File: config.mk
export PLATFORM = asap7
export DESIGN_NAME = pipeline_ctrl_reg_gen_flat
export DESIGN_NICKNAME = d
export VERILOG_FILES = /design/src/rtl/pipeline_ctrl_reg_gen_if.sv /design/src/rtl/pipeline_ctrl_reg_gen.sv /design/src/flat_wrapper.sv
export SDC_FILE = /design/constraint.sdc
export NUM_CORES = 1
export LEC_CHECK = 0
export BUFFER_PORTS_ARGS = -buffer_cell BUFx4_ASAP7_75t_R
export CAP_MARGIN = 25
export CORE_MARGIN = 1.5
export CORE_UTILIZATION = 28
export CORNER = BC
export DETAILED_ROUTE_END_ITERATION = 8
export PLACE_DENSITY_LB_ADDON = 0.2
export SLEW_MARGIN = 10
export SYNTH_ARGS = -nofsm -noshare
export SYNTH_HDL_FRONTEND = slang
export SYNTH_SLANG_ARGS = --single-unit
File: constraint.sdc
# times in ps, capacitances in fF
create_clock -name clk_i -period 240 [get_ports clk_i]
set_clock_uncertainty 15 [all_clocks]
set_input_delay 12 -clock clk_i [delete_from_list [all_inputs] [get_ports clk_i]]
set_output_delay 12 -clock clk_i [all_outputs]
set_load 2 [all_outputs]
File: src/rtl/pipeline_ctrl_reg_gen_if.sv
// Bus bundle for pipeline_ctrl_reg_gen: upstream control/handshake inputs and the
// registered slot outputs. The master drives the pipeline, the slave is the register.
interface pipeline_ctrl_reg_gen_if #(
    parameter int CTRL_W = 4,
    parameter int STAGES = 1,
    parameter int CNT_W  = 16
);
    localparam int OCC_W = $clog2(STAGES + 1);

    logic              valid_i;
    logic [CTRL_W-1:0] ctrl_i;
    logic              stall_i;
    logic              flush_i;
    logic              flush_all_i;
    logic              cnt_clr_i;
    logic              valid_o;
    logic [CTRL_W-1:0] ctrl_o;
    logic [OCC_W-1:0]  occupancy_o;
    logic [CNT_W-1:0]  bubble_cnt_o;

    modport master (
        output valid_i, ctrl_i, stall_i, flush_i, flush_all_i, cnt_clr_i,
        input  valid_o, ctrl_o, occupancy_o, bubble_cnt_o
    );

    modport slave (
        input  valid_i, ctrl_i, stall_i, flush_i, flush_all_i, cnt_clr_i,
        output valid_o, ctrl_o, occupancy_o, bubble_cnt_o
    );
endinterface

File: src/rtl/pipeline_ctrl_reg_gen.sv
// Control-bundle pipeline register: STAGES slots with stall, flush, global kill,
// write-enable squash of bubbles, occupancy and a saturating bubble counter.
module pipeline_ctrl_reg_gen #(
    parameter int                CTRL_W  = 4,
    parameter int                STAGES  = 1,
    parameter logic [CTRL_W-1:0] WE_MASK = 4'b0011,
    parameter int                CNT_W   = 16
) (
    input  logic                    clk_i,
    input  logic                    rst_n_i,
    pipeline_ctrl_reg_gen_if.slave  bus
);
    localparam int               OCC_W   = $clog2(STAGES + 1);
    localparam logic [CNT_W-1:0] CNT_MAX = {CNT_W{1'b1}};

    // Side-effect bits of an invalid bundle are cleared so a bubble can never write.
    function automatic logic [CTRL_W-1:0] squash_we(input logic vld, input logic [CTRL_W-1:0] ctrl);
        logic [CTRL_W-1:0] res;
        if (vld) begin
            res = ctrl;
        end else begin
            res = ctrl & ~WE_MASK;
        end
        return res;
    endfunction

    function automatic logic [OCC_W-1:0] popcount(input logic [STAGES-1:0] v);
        logic [OCC_W-1:0] cnt;
        cnt = {OCC_W{1'b0}};
        for (int i = 0; i < STAGES; i++) begin
            cnt = cnt + OCC_W'(v[i]);
        end
        return cnt;
    endfunction

    logic [STAGES-1:0]             slot_v_r;
    logic [STAGES-1:0]             slot_v_s;
    logic [STAGES-1:0][CTRL_W-1:0] slot_c_r;
    logic [STAGES-1:0][CTRL_W-1:0] slot_c_s;
    logic [OCC_W-1:0]              occ_r;
    logic [CNT_W-1:0]              bubble_cnt_r;
    logic [CNT_W-1:0]              bubble_cnt_s;

    // Slot next-state: kill, stall(+flush), flush, or normal advance.
    always_comb begin
        slot_v_s = slot_v_r;
        slot_c_s = slot_c_r;
        if (bus.flush_all_i) begin
            slot_v_s = {STAGES{1'b0}};
            slot_c_s = '0;
        end else if (bus.stall_i) begin
            if (bus.flush_i) begin
                slot_v_s[0] = 1'b0;
                slot_c_s[0] = {CTRL_W{1'b0}};
            end else begin
                slot_v_s = slot_v_r;
            end
        end else begin
            for (int k = 1; k < STAGES; k++) begin
                slot_v_s[k] = slot_v_r[k-1];
                slot_c_s[k] = slot_c_r[k-1];
            end
            if (bus.flush_i) begin
                slot_v_s[0] = 1'b0;
                slot_c_s[0] = {CTRL_W{1'b0}};
            end else begin
                slot_v_s[0] = bus.valid_i;
                slot_c_s[0] = squash_we(bus.valid_i, bus.ctrl_i);
            end
        end
    end

    // Bubble counter next value; a stalled cycle is not counted as a bubble.
    always_comb begin
        bubble_cnt_s = bubble_cnt_r;
        if (bus.cnt_clr_i) begin
            bubble_cnt_s = {CNT_W{1'b0}};
        end else if (!slot_v_r[STAGES-1] && !bus.stall_i && (bubble_cnt_r != CNT_MAX)) begin
            bubble_cnt_s = bubble_cnt_r + CNT_W'(1);
        end else begin
            bubble_cnt_s = bubble_cnt_r;
        end
    end

    // State registers: slots, occupancy and bubble counter.
    always_ff @(posedge clk_i or negedge rst_n_i) begin
        if (!rst_n_i) begin
            slot_v_r     <= {STAGES{1'b0}};
            slot_c_r     <= '0;
            occ_r        <= {OCC_W{1'b0}};
            bubble_cnt_r <= {CNT_W{1'b0}};
        end else begin
            slot_v_r     <= slot_v_s;
            slot_c_r     <= slot_c_s;
            occ_r        <= popcount(slot_v_s);
            bubble_cnt_r <= bubble_cnt_s;
        end
    end

    assign bus.valid_o      = slot_v_r[STAGES-1];
    assign bus.ctrl_o       = slot_c_r[STAGES-1];
    assign bus.occupancy_o  = occ_r;
    assign bus.bubble_cnt_o = bubble_cnt_r;
endmodule

File: src/flat_wrapper.sv
// flat-port wrapper written by rule: the top's interface ports become plain ports
module pipeline_ctrl_reg_gen_flat 
#(
    parameter int                CTRL_W  = 4,
    parameter int                STAGES  = 1,
    parameter logic [CTRL_W-1:0] WE_MASK = 4'b0011,
    parameter int                CNT_W   = 16
)
  (clk_i, rst_n_i, bus_valid_i, bus_ctrl_i, bus_stall_i, bus_flush_i, bus_flush_all_i, bus_cnt_clr_i, bus_valid_o, bus_ctrl_o, bus_occupancy_o, bus_bubble_cnt_o);
  pipeline_ctrl_reg_gen_if #(.CTRL_W(CTRL_W), .STAGES(STAGES), .CNT_W(CNT_W)) bus_i ();
  input  logic clk_i;
  input  logic rst_n_i;
  input wire logic [$bits(bus_i.valid_i)-1:0] bus_valid_i;
  input wire logic [$bits(bus_i.ctrl_i)-1:0] bus_ctrl_i;
  input wire logic [$bits(bus_i.stall_i)-1:0] bus_stall_i;
  input wire logic [$bits(bus_i.flush_i)-1:0] bus_flush_i;
  input wire logic [$bits(bus_i.flush_all_i)-1:0] bus_flush_all_i;
  input wire logic [$bits(bus_i.cnt_clr_i)-1:0] bus_cnt_clr_i;
  output wire logic [$bits(bus_i.valid_o)-1:0] bus_valid_o;
  output wire logic [$bits(bus_i.ctrl_o)-1:0] bus_ctrl_o;
  output wire logic [$bits(bus_i.occupancy_o)-1:0] bus_occupancy_o;
  output wire logic [$bits(bus_i.bubble_cnt_o)-1:0] bus_bubble_cnt_o;
  assign bus_i.valid_i = bus_valid_i;
  assign bus_i.ctrl_i = bus_ctrl_i;
  assign bus_i.stall_i = bus_stall_i;
  assign bus_i.flush_i = bus_flush_i;
  assign bus_i.flush_all_i = bus_flush_all_i;
  assign bus_i.cnt_clr_i = bus_cnt_clr_i;
  assign bus_valid_o = bus_i.valid_o;
  assign bus_ctrl_o = bus_i.ctrl_o;
  assign bus_occupancy_o = bus_i.occupancy_o;
  assign bus_bubble_cnt_o = bus_i.bubble_cnt_o;
  pipeline_ctrl_reg_gen #(.CTRL_W(CTRL_W), .STAGES(STAGES), .WE_MASK(WE_MASK), .CNT_W(CNT_W)) u_core (.clk_i(clk_i), .rst_n_i(rst_n_i), .bus(bus_i));
endmodule
Word-level counts from Yosys, hierarchy flattened
Index checks and enable logic that the tools add are counted.
{ "totals": {"regBits": 21, "output_inout_bits": 22, "word_cells": 22} }
{ "classes": {"add_sub_neg": 1, "n_eq_ne": 2, "n_mux": 11, "n_reduce_logical": 5} }
{ "op_table": {"columns": ["operator", "count"], "rows": [
  ["$mux 16", 2],
  ["$add 16x1->16 const B", 1],
  ["$mux 4", 4],
  ["$ne 16x16->1 const B", 1],
  ["$mux 1", 4],
  ["$ne 3x1->1 const B", 1],
  ["$logic_and 1x1->1", 2],
  ["$logic_not 1->1", 2],
  ["$mux 2", 1],
  ["$reduce_bool 2->1", 1]
]} }

Longest topological paths before layout
Gate-level depths: netlist of run 1.
{ "logic_depth": {"word_depth": 5, "depth_mapped": 6, "mapped_depth_nobuf": 5} }

Worst setup path before layout of run 1
OpenSTA, ideal clock, no wires.
{ "synth_timing": {"kind": "register to register", "startpoint": "register u_core.bubble_cnt_r[0], in the netlist u_core.bus.bubble_cnt_o[0]", "endpoint": "register u_core.bubble_cnt_r[9], in the netlist u_core.bus.bubble_cnt_o[9]", "setup_time_ps": 14.6, "arrival_time_ps": 192.2, "t_required_ps": 210.4, "slack_ps": 18.1, "path_stages_with_launch": 6, "path_buffers": 0, "period_less_slack_ps": 221.9, "cell_sequence": "DFFASRHQNx1 > OR3x2 > OR4x2 > OR4x2 > XNOR2x2 > AND2x2"} }
{ "synth_via": {"elab_chain_len": 3, "word_cells_on_any_way": 6} }
{ "synth_lines": {"columns": ["item", "line", "text"], "rows": [
  ["start: declaration", "pipeline_ctrl_reg_gen.sv:41", "logic [CNT_W-1:0] bubble_cnt_r;"],
  ["start signal: assignment", "pipeline_ctrl_reg_gen.sv:91", "bubble_cnt_r <= {CNT_W{1'b0}};"],
  ["start signal: assignment", "pipeline_ctrl_reg_gen.sv:96", "bubble_cnt_r <= bubble_cnt_s;"],
  ["$add 16x1->16 / $ne 16x16->1 (equally long branches)", "pipeline_ctrl_reg_gen.sv:79, pipeline_ctrl_reg_gen.sv:78", null],
  ["$mux 16 / $logic_and 1x1->1 (equally long branches)", "pipeline_ctrl_reg_gen.sv:78", "end else if (!slot_v_r[STAGES-1] && !bus.stall_i && (bubble_cnt_r != CNT_MAX)) begin"],
  ["$mux 16 / $reduce_bool 2->1 (equally long branches)", null, null]
]} }
Several ways; a longest one is shown, not always the timed one. The select of a mux whose other input is x is not followed.
A chain may end at the register's enable or synchronous reset.

Worst setup path in the final report of run 1
{ "layout_timing": {"startpoint": "register u_core.bubble_cnt_r[11], in the netlist u_core.bus.bubble_cnt_o[11]", "endpoint": "register u_core.bubble_cnt_r[14], in the netlist u_core.bus.bubble_cnt_o[14]"} }
Same word-level chain as after synthesis.

==> metrics, run 1 <==
status complete, no violations; #FFs+latches synth 21; Placement Setup Slack 17.97 ps; worst vdd ir 2.011 mV; Tot Pwr 178.7 uW; Gate Count Post-Synth 120; Hold Path Origin bus_stall_i; worst-path fanout max 5; Final GP Congestion 0.4849; PwrDens 7326 mW/mm2; WP buf/inv 0; DRC marker count from the first detailed-route iteration 42; dpl cell area 22.79 um2; H-tree levels 1; worst relative slew slack 75.07%; worst-path cell chain OR4x2 -> OR4x1 -> OR4x1 -> XNOR2x1 -> AND2x2; Tmin final 225.2 ps; Post-synth ARST share 100.0%; Sw Pwr 60.30 uW; Core Rows 28; io pins 33; Syn Area/Cell 0.1379 um2; Reg clk slew, reported paths 27 ps; Sw Share 33.75%; Leak 12.93 nW; Final Hold Vio Count 0; area of all placed cells without fillers 24.39 um2; register area share after synthesis 48.11%; share of post-route cells with drive strength above 1 46.73%; Crit Path Class reg2reg; CTS root buf BUFx2; slowest CP cell DFFASRHQNx1; Area Overhead vs Synth 47.40%; CP Data Required Time 248 ps; worst slew pin tran 79.76 ps; post-DP HPWL 297.9 um; core box area 57.97 um2; most frequent cell after synthesis INVx1; setup TNS 0 ps; GR Util All Layers 4.257%; sequential share of power 43.1%; synth top area cells DFFASRHQNx1 48%, AND2x2 6.9%, INVx1 6.6%; Period Utilization, post-route 93.84%; IO buf count 32; critical path data arrival time 233 ps; final worst setup slack 14.79 ps; Main synth FF type DFFASRHQNx1; Max-cap violations 0; worst-skew pair later-pin latency 35 ps; Final Net Count 211; HP Class in2reg; crit end category register; Overflow after GRT 0; Peak Freq 4440 MHz; clk buf depth 2; CP Launch Type register; post-route ant nets 0; Initial Utilization 28.55%; clk sink count 21; first-pass GRT wire length 627 um; most used cell, CP OR4x1; Routed WL per cell 1.455 um; max incr delay on CP 52 ps; number of global-route vias before repair 1343; post-CTS sizing 0; YS warnings 1; Int Pwr 118.4 uW; area share of the largest cell type after synthesis 48.11%; Routed Wire Length 371 um; DIE WIDTH 10.69 um; clock share of power 35.2%; Gate power share 21.7%; RR Startpoint u_core.bus.bubble_cnt_o[11]; CTS tree done; commonest cells in the netlist 25 x INVx1, 21 x DFFASRHQNx1, 13 x AND2x2; Antenna Cells 0; Vias 1273; CTS Buf Count 3; die height 10.69 um; Mapped Area 16.55 um2; DRC violations left 0; Crit path max-delay family simple AND/OR/NAND/NOR gates; crit path launch u_core.bus.bubble_cnt_o[11]; DRT Pass-1 Iters 2; largest net degree at the start of global routing 22; synth unique cells 26; Final Setup Violations 0; cell taking the most area after synthesis DFFASRHQNx1; Die ar. 114.2 um2; drt via density 4.992; RSZ-0062 raised after global routing false; FILL cells 326; Pins Over Slew Limit 0
[logic make-up after synthesis]
family / count (synthesis) / synth area share, %
compound gates: 23 / 15.42
xor+xnor: 4 / 3.965
buf+inv: 28 / 8.018
flops: 21 / 48.11
other cells: 1 / 0.2643
simple gates: 43 / 24.23
[power by group through the flow]
stage	Combinational [mW]	Sequential (mW)	Clock, mW
final	0.0389	0.0770	0.0629
after global routing	0.0410	0.0771	0.0674
after CTS	0.0392	0.0770	0.0649
after detailed placement	0.0336	0.0795	0
after global placement	0.0335	0.0794	0
after floorplan	0.0170	0.0802	0
[through the flow]
step,cells,hold WS (ps),util [%]
2_1_floorplan,140,-19.90,-
5_1_grt,255,2.528,42.08
4_1_cts,255,1.265,42.08
3_3_place_gp,233,6.109,39.31
6_report,255,2.117,42.08
3_5_place_dp,233,5.631,39.31
[area by class of cell]
cell class	count	area (um2)	area share (%)
Tie cell	21	0.9185	3.766
Tap cell	56	1.633	6.695
Multi-Input combinational cell	70	7.217	29.59
Clock buffer	4	0.2916	1.195
Sequential cell	21	7.961	32.64
Timing Repair Buffer	58	5.278	21.64
Inverter	25	1.094	4.483
[metal layers]
layer	global-route usage, %	up-vias	wire [um]
M1	-	522	-
M2	8.899	687	150
M3	9.136	49	186
M4	1.435	15	23
M5	1.077	0	10
M6	0	0	0
M7	0	-	0
[sequential cells by signal, indices dropped and copies added (netlist names)]
name,count
u_core.bus.bubble_cnt_o,16
u_core.bus.valid_o,1
u_core.bus.ctrl_o,4
[repair_timing]
item	CTS	global route
setup buffers	0	0
hold endpoints to repair	28	0
endpoints found under the setup margin	0	0
hold buffers	18	0
[final timing paths]
kind	to	slack (ps)	depth (start not counted)
max in group asynchronous	u_core.bus.bubble_cnt_o[13]	187	4
setup / recovery	u_core.bus.bubble_cnt_o[14]	15	5
setup reg to reg	u_core.bus.bubble_cnt_o[14]	15	5
hold reg to reg	u_core.bus.bubble_cnt_o[11]	28	1
hold / removal	u_core.bus.bubble_cnt_o[6]	2	4
min in group asynchronous	u_core.bus.bubble_cnt_o[9]	7	4
[cells in the final DEF (no fill, tap or decap), types with 2 or more instances in the layout]
| cell | count |
|---|---|
| AO21x1 | 4 |
| AOI21x1 | 4 |
| AND2x2 | 13 |
| NOR2x1 | 5 |
| XNOR2x2 | 3 |
| AND3x2 | 2 |
| NAND2x1 | 2 |
| OA211x2 | 2 |
| OR4x1 | 4 |
| BUFx4 | 32 |
| OR3x1 | 3 |
| BUFx2 | 22 |
| OAI21x1 | 8 |
| OA21x2 | 2 |
| TIEHIx1 | 21 |
| INVx1 | 25 |
| OR2x2 | 4 |
| AO22x1 | 2 |
| BUFx3 | 8 |
| OR4x2 | 3 |
| AND3x1 | 4 |
| DFFASRHQNx1 | 21 |
[worst reg2reg max path, stage by stage (launching register included)]
cell         delay, ps
DFFASRHQNx1         52
OR4x2               41
OR4x1               36
OR4x1               41
XNOR2x1             13
AND2x2              16
Power figures use the tool's default switching activity.
==> inputs of run 2 (changes only) <==
- SETUP_SLACK_MARGIN: not set -> 50.0
==> run 2 against run 1 <==
Net effect: critical path depth unchanged; via count increased by 9.0%; maximum frequency increased by 5.4%; clock power decreased by 3%; worst hold slack improved by 1.9 ps; sequential cell count unchanged; sequential share of layout area decreased by 1.6 points; final cell count increased by 5.5%; combinational power increased by 2%; total power decreased by 0.75%.
==> metrics, run 2 (synthesis gave the netlist of run 1 again) <==
crit end category register; R2R Setup Slk 26 ps (+12 ps); max FFs per register 16 (unchanged); die height 10.69 um (unchanged); io pins 33 (unchanged); worst-skew pair later-pin latency 34 ps (about the same); worst-path fanout max 5 (unchanged); Area Overhead vs Synth 55.16%; Initial Utilization 28.55% (unchanged); Overflow after GRT 0 (unchanged); Antenna Cells 0 (unchanged); Die ar. 114.2 um2 (unchanged); Routed WL per cell 1.353 um (-7.0%); Hold Path End u_core.bus.bubble_cnt_o[6]; Crit Path Class reg2reg; Final Net Count 225 (+6.6%); core box area 57.97 um2 (unchanged); Tmin final 213.7 ps (-11.51 ps); first-pass GRT wire length 603 um (-3.8%); RR Startpoint u_core.bus.bubble_cnt_o[1]; Core Rows 28 (unchanged); DRC marker count from the first detailed-route iteration 24 (-43%); CP Data Required Time 247 ps (about the same); Final Hold Vio Count 0 (unchanged); PwrDens 6907 mW/mm2 (-5.7%); Vias 1388 (+9.0%); Finished Core Util 44.29% (+2.2 points); CTS tree done; FILL cells 321 (-1.5%); number of global-route vias before repair 1356 (+0.97%); status complete, no violations; Peak Freq 4679 MHz (+5.4%); WHS Path Cells 5 (+1); most frequent cells in the layout 32 x BUFx4, 25 x INVx1, 22 x BUFx2; clk sink count 21 (unchanged); commonest non-fill, non-tap cell in the layout BUFx4; DRC violations left 0 (unchanged); post-CTS sizing 0 (unchanged); H-tree levels 1 (unchanged); largest net degree at the start of global routing 22 (unchanged); Period Utilization, post-route 89.04% (-4.8 points); setup TNS 0 ps (unchanged); Final GP Congestion 0.4854 (+0.10%); Reg clk slew, reported paths 25 ps (about the same); drt via density 5.160 (+3.4%); worst slew pin tran 78.15 ps (-1.610 ps); HP Class in2reg; CP Launch Type register; CTS Buf Count 3 (unchanged); RSZ-0062 raised after global routing true; clk buf depth 2 (unchanged); Routed Wire Length 364 um (-1.9%); Reg2Reg Capture Point u_core.bus.bubble_cnt_o[9]; IO buf count 32 (unchanged); Reg2Reg Depth 5 (unchanged); Leak 15.18 nW (+17%); Max-cap violations 0 (unchanged); worst relative slew slack 75.58% (+0.50 points); DIE WIDTH 10.69 um (unchanged); DRT Pass-1 Iters 2 (unchanged); Pins Over Slew Limit 0 (unchanged); post-route ant nets 0 (unchanged); GR Util All Layers 4.112% (-0.15 points); Hold Path Origin bus_cnt_clr_i; Final Setup Violations 0 (unchanged); share of post-route cells with drive strength above 1 50.23% (+3.5 points); Tot Pwr 177.3 uW (-0.75%); post-DP HPWL 285.7 um (-4.1%); CTS root buf BUFx2; worst vdd ir 2.145 mV (+6.6%); critical path data arrival time 221 ps (-12 ps)
## run 2: repair_timing
action,4_1_cts,5_1_grt
gates cloned,0,0
endpoints found under the hold margin,28,0
setup buffers,10,4
setup endpoints to repair,15,14
pin swaps,11,10
hold buffers,18,0
## run 2: worst max path at each step
stage,depth (start not counted),to,from
after CTS,5,u_core.bus.bubble_cnt_o[9],u_core.bus.bubble_cnt_o[1]
after detailed placement,5,u_core.bus.bubble_cnt_o[14],u_core.bus.bubble_cnt_o[11]
final,5,u_core.bus.bubble_cnt_o[9],u_core.bus.bubble_cnt_o[1]
after global routing,5,u_core.bus.bubble_cnt_o[11],u_core.bus.bubble_cnt_o[1]
after floorplan,5,u_core.bus.bubble_cnt_o[9],u_core.bus.bubble_cnt_o[0]
after global placement,5,u_core.bus.bubble_cnt_o[14],u_core.bus.bubble_cnt_o[11]
## run 2: area by class of cell
| cell class | count | area, um2 | share of cell area, % |
|---|---|---|---|
| Inverter | 25 | 1.094 | 4.259 |
| Tie cell | 21 | 0.9185 | 3.578 |
| Multi-Input combinational cell | 70 | 7.217 | 28.11 |
| Timing Repair Buffer | 72 | 6.561 | 25.55 |
| Clock buffer | 4 | 0.2916 | 1.136 |
| Tap cell | 56 | 1.633 | 6.360 |
| Sequential cell | 21 | 7.961 | 31.01 |
## run 2: where the power goes
group / switching (mW) / internal [mW]
clock network: 0.0385 / 0.0223
registers: 0.000972 / 0.0759
logic: 0.0190 / 0.0206
total: 0.0585 / 0.119
## run 2: per-stage QoR
stage	std cells	hold slack (ps)	setup WS, ps	area [um2]
after global placement	233	6.008	21.89	22.79
after global routing	269	3.124	21.95	25.68
after floorplan	140	-19.90	21.20	17.42
final	269	4.008	26.30	25.68
after detailed placement	233	6.066	20.64	22.79
after CTS	265	3.043	25.70	25.33
## run 2: critical path, cell delays in order, from the launching register on
cell	delay [ps]
DFFASRHQNx1	46
OR3x2	29
OR4x2	37
OR4x2	38
XNOR2x2	23
AND2x2	14
## run 2: layer usage
| layer | global-route usage, % | vias to the layer above | wire [um] |
|---|---|---|---|
| M7 | 0 | - | 0 |
| M6 | 0 | 0 | 0 |
| M5 | 1.894 | 0 | 22 |
| M4 | 0.8967 | 27 | 23 |
| M3 | 8.477 | 63 | 182 |
| M2 | 8.698 | 748 | 135 |
| M1 | - | 550 | - |
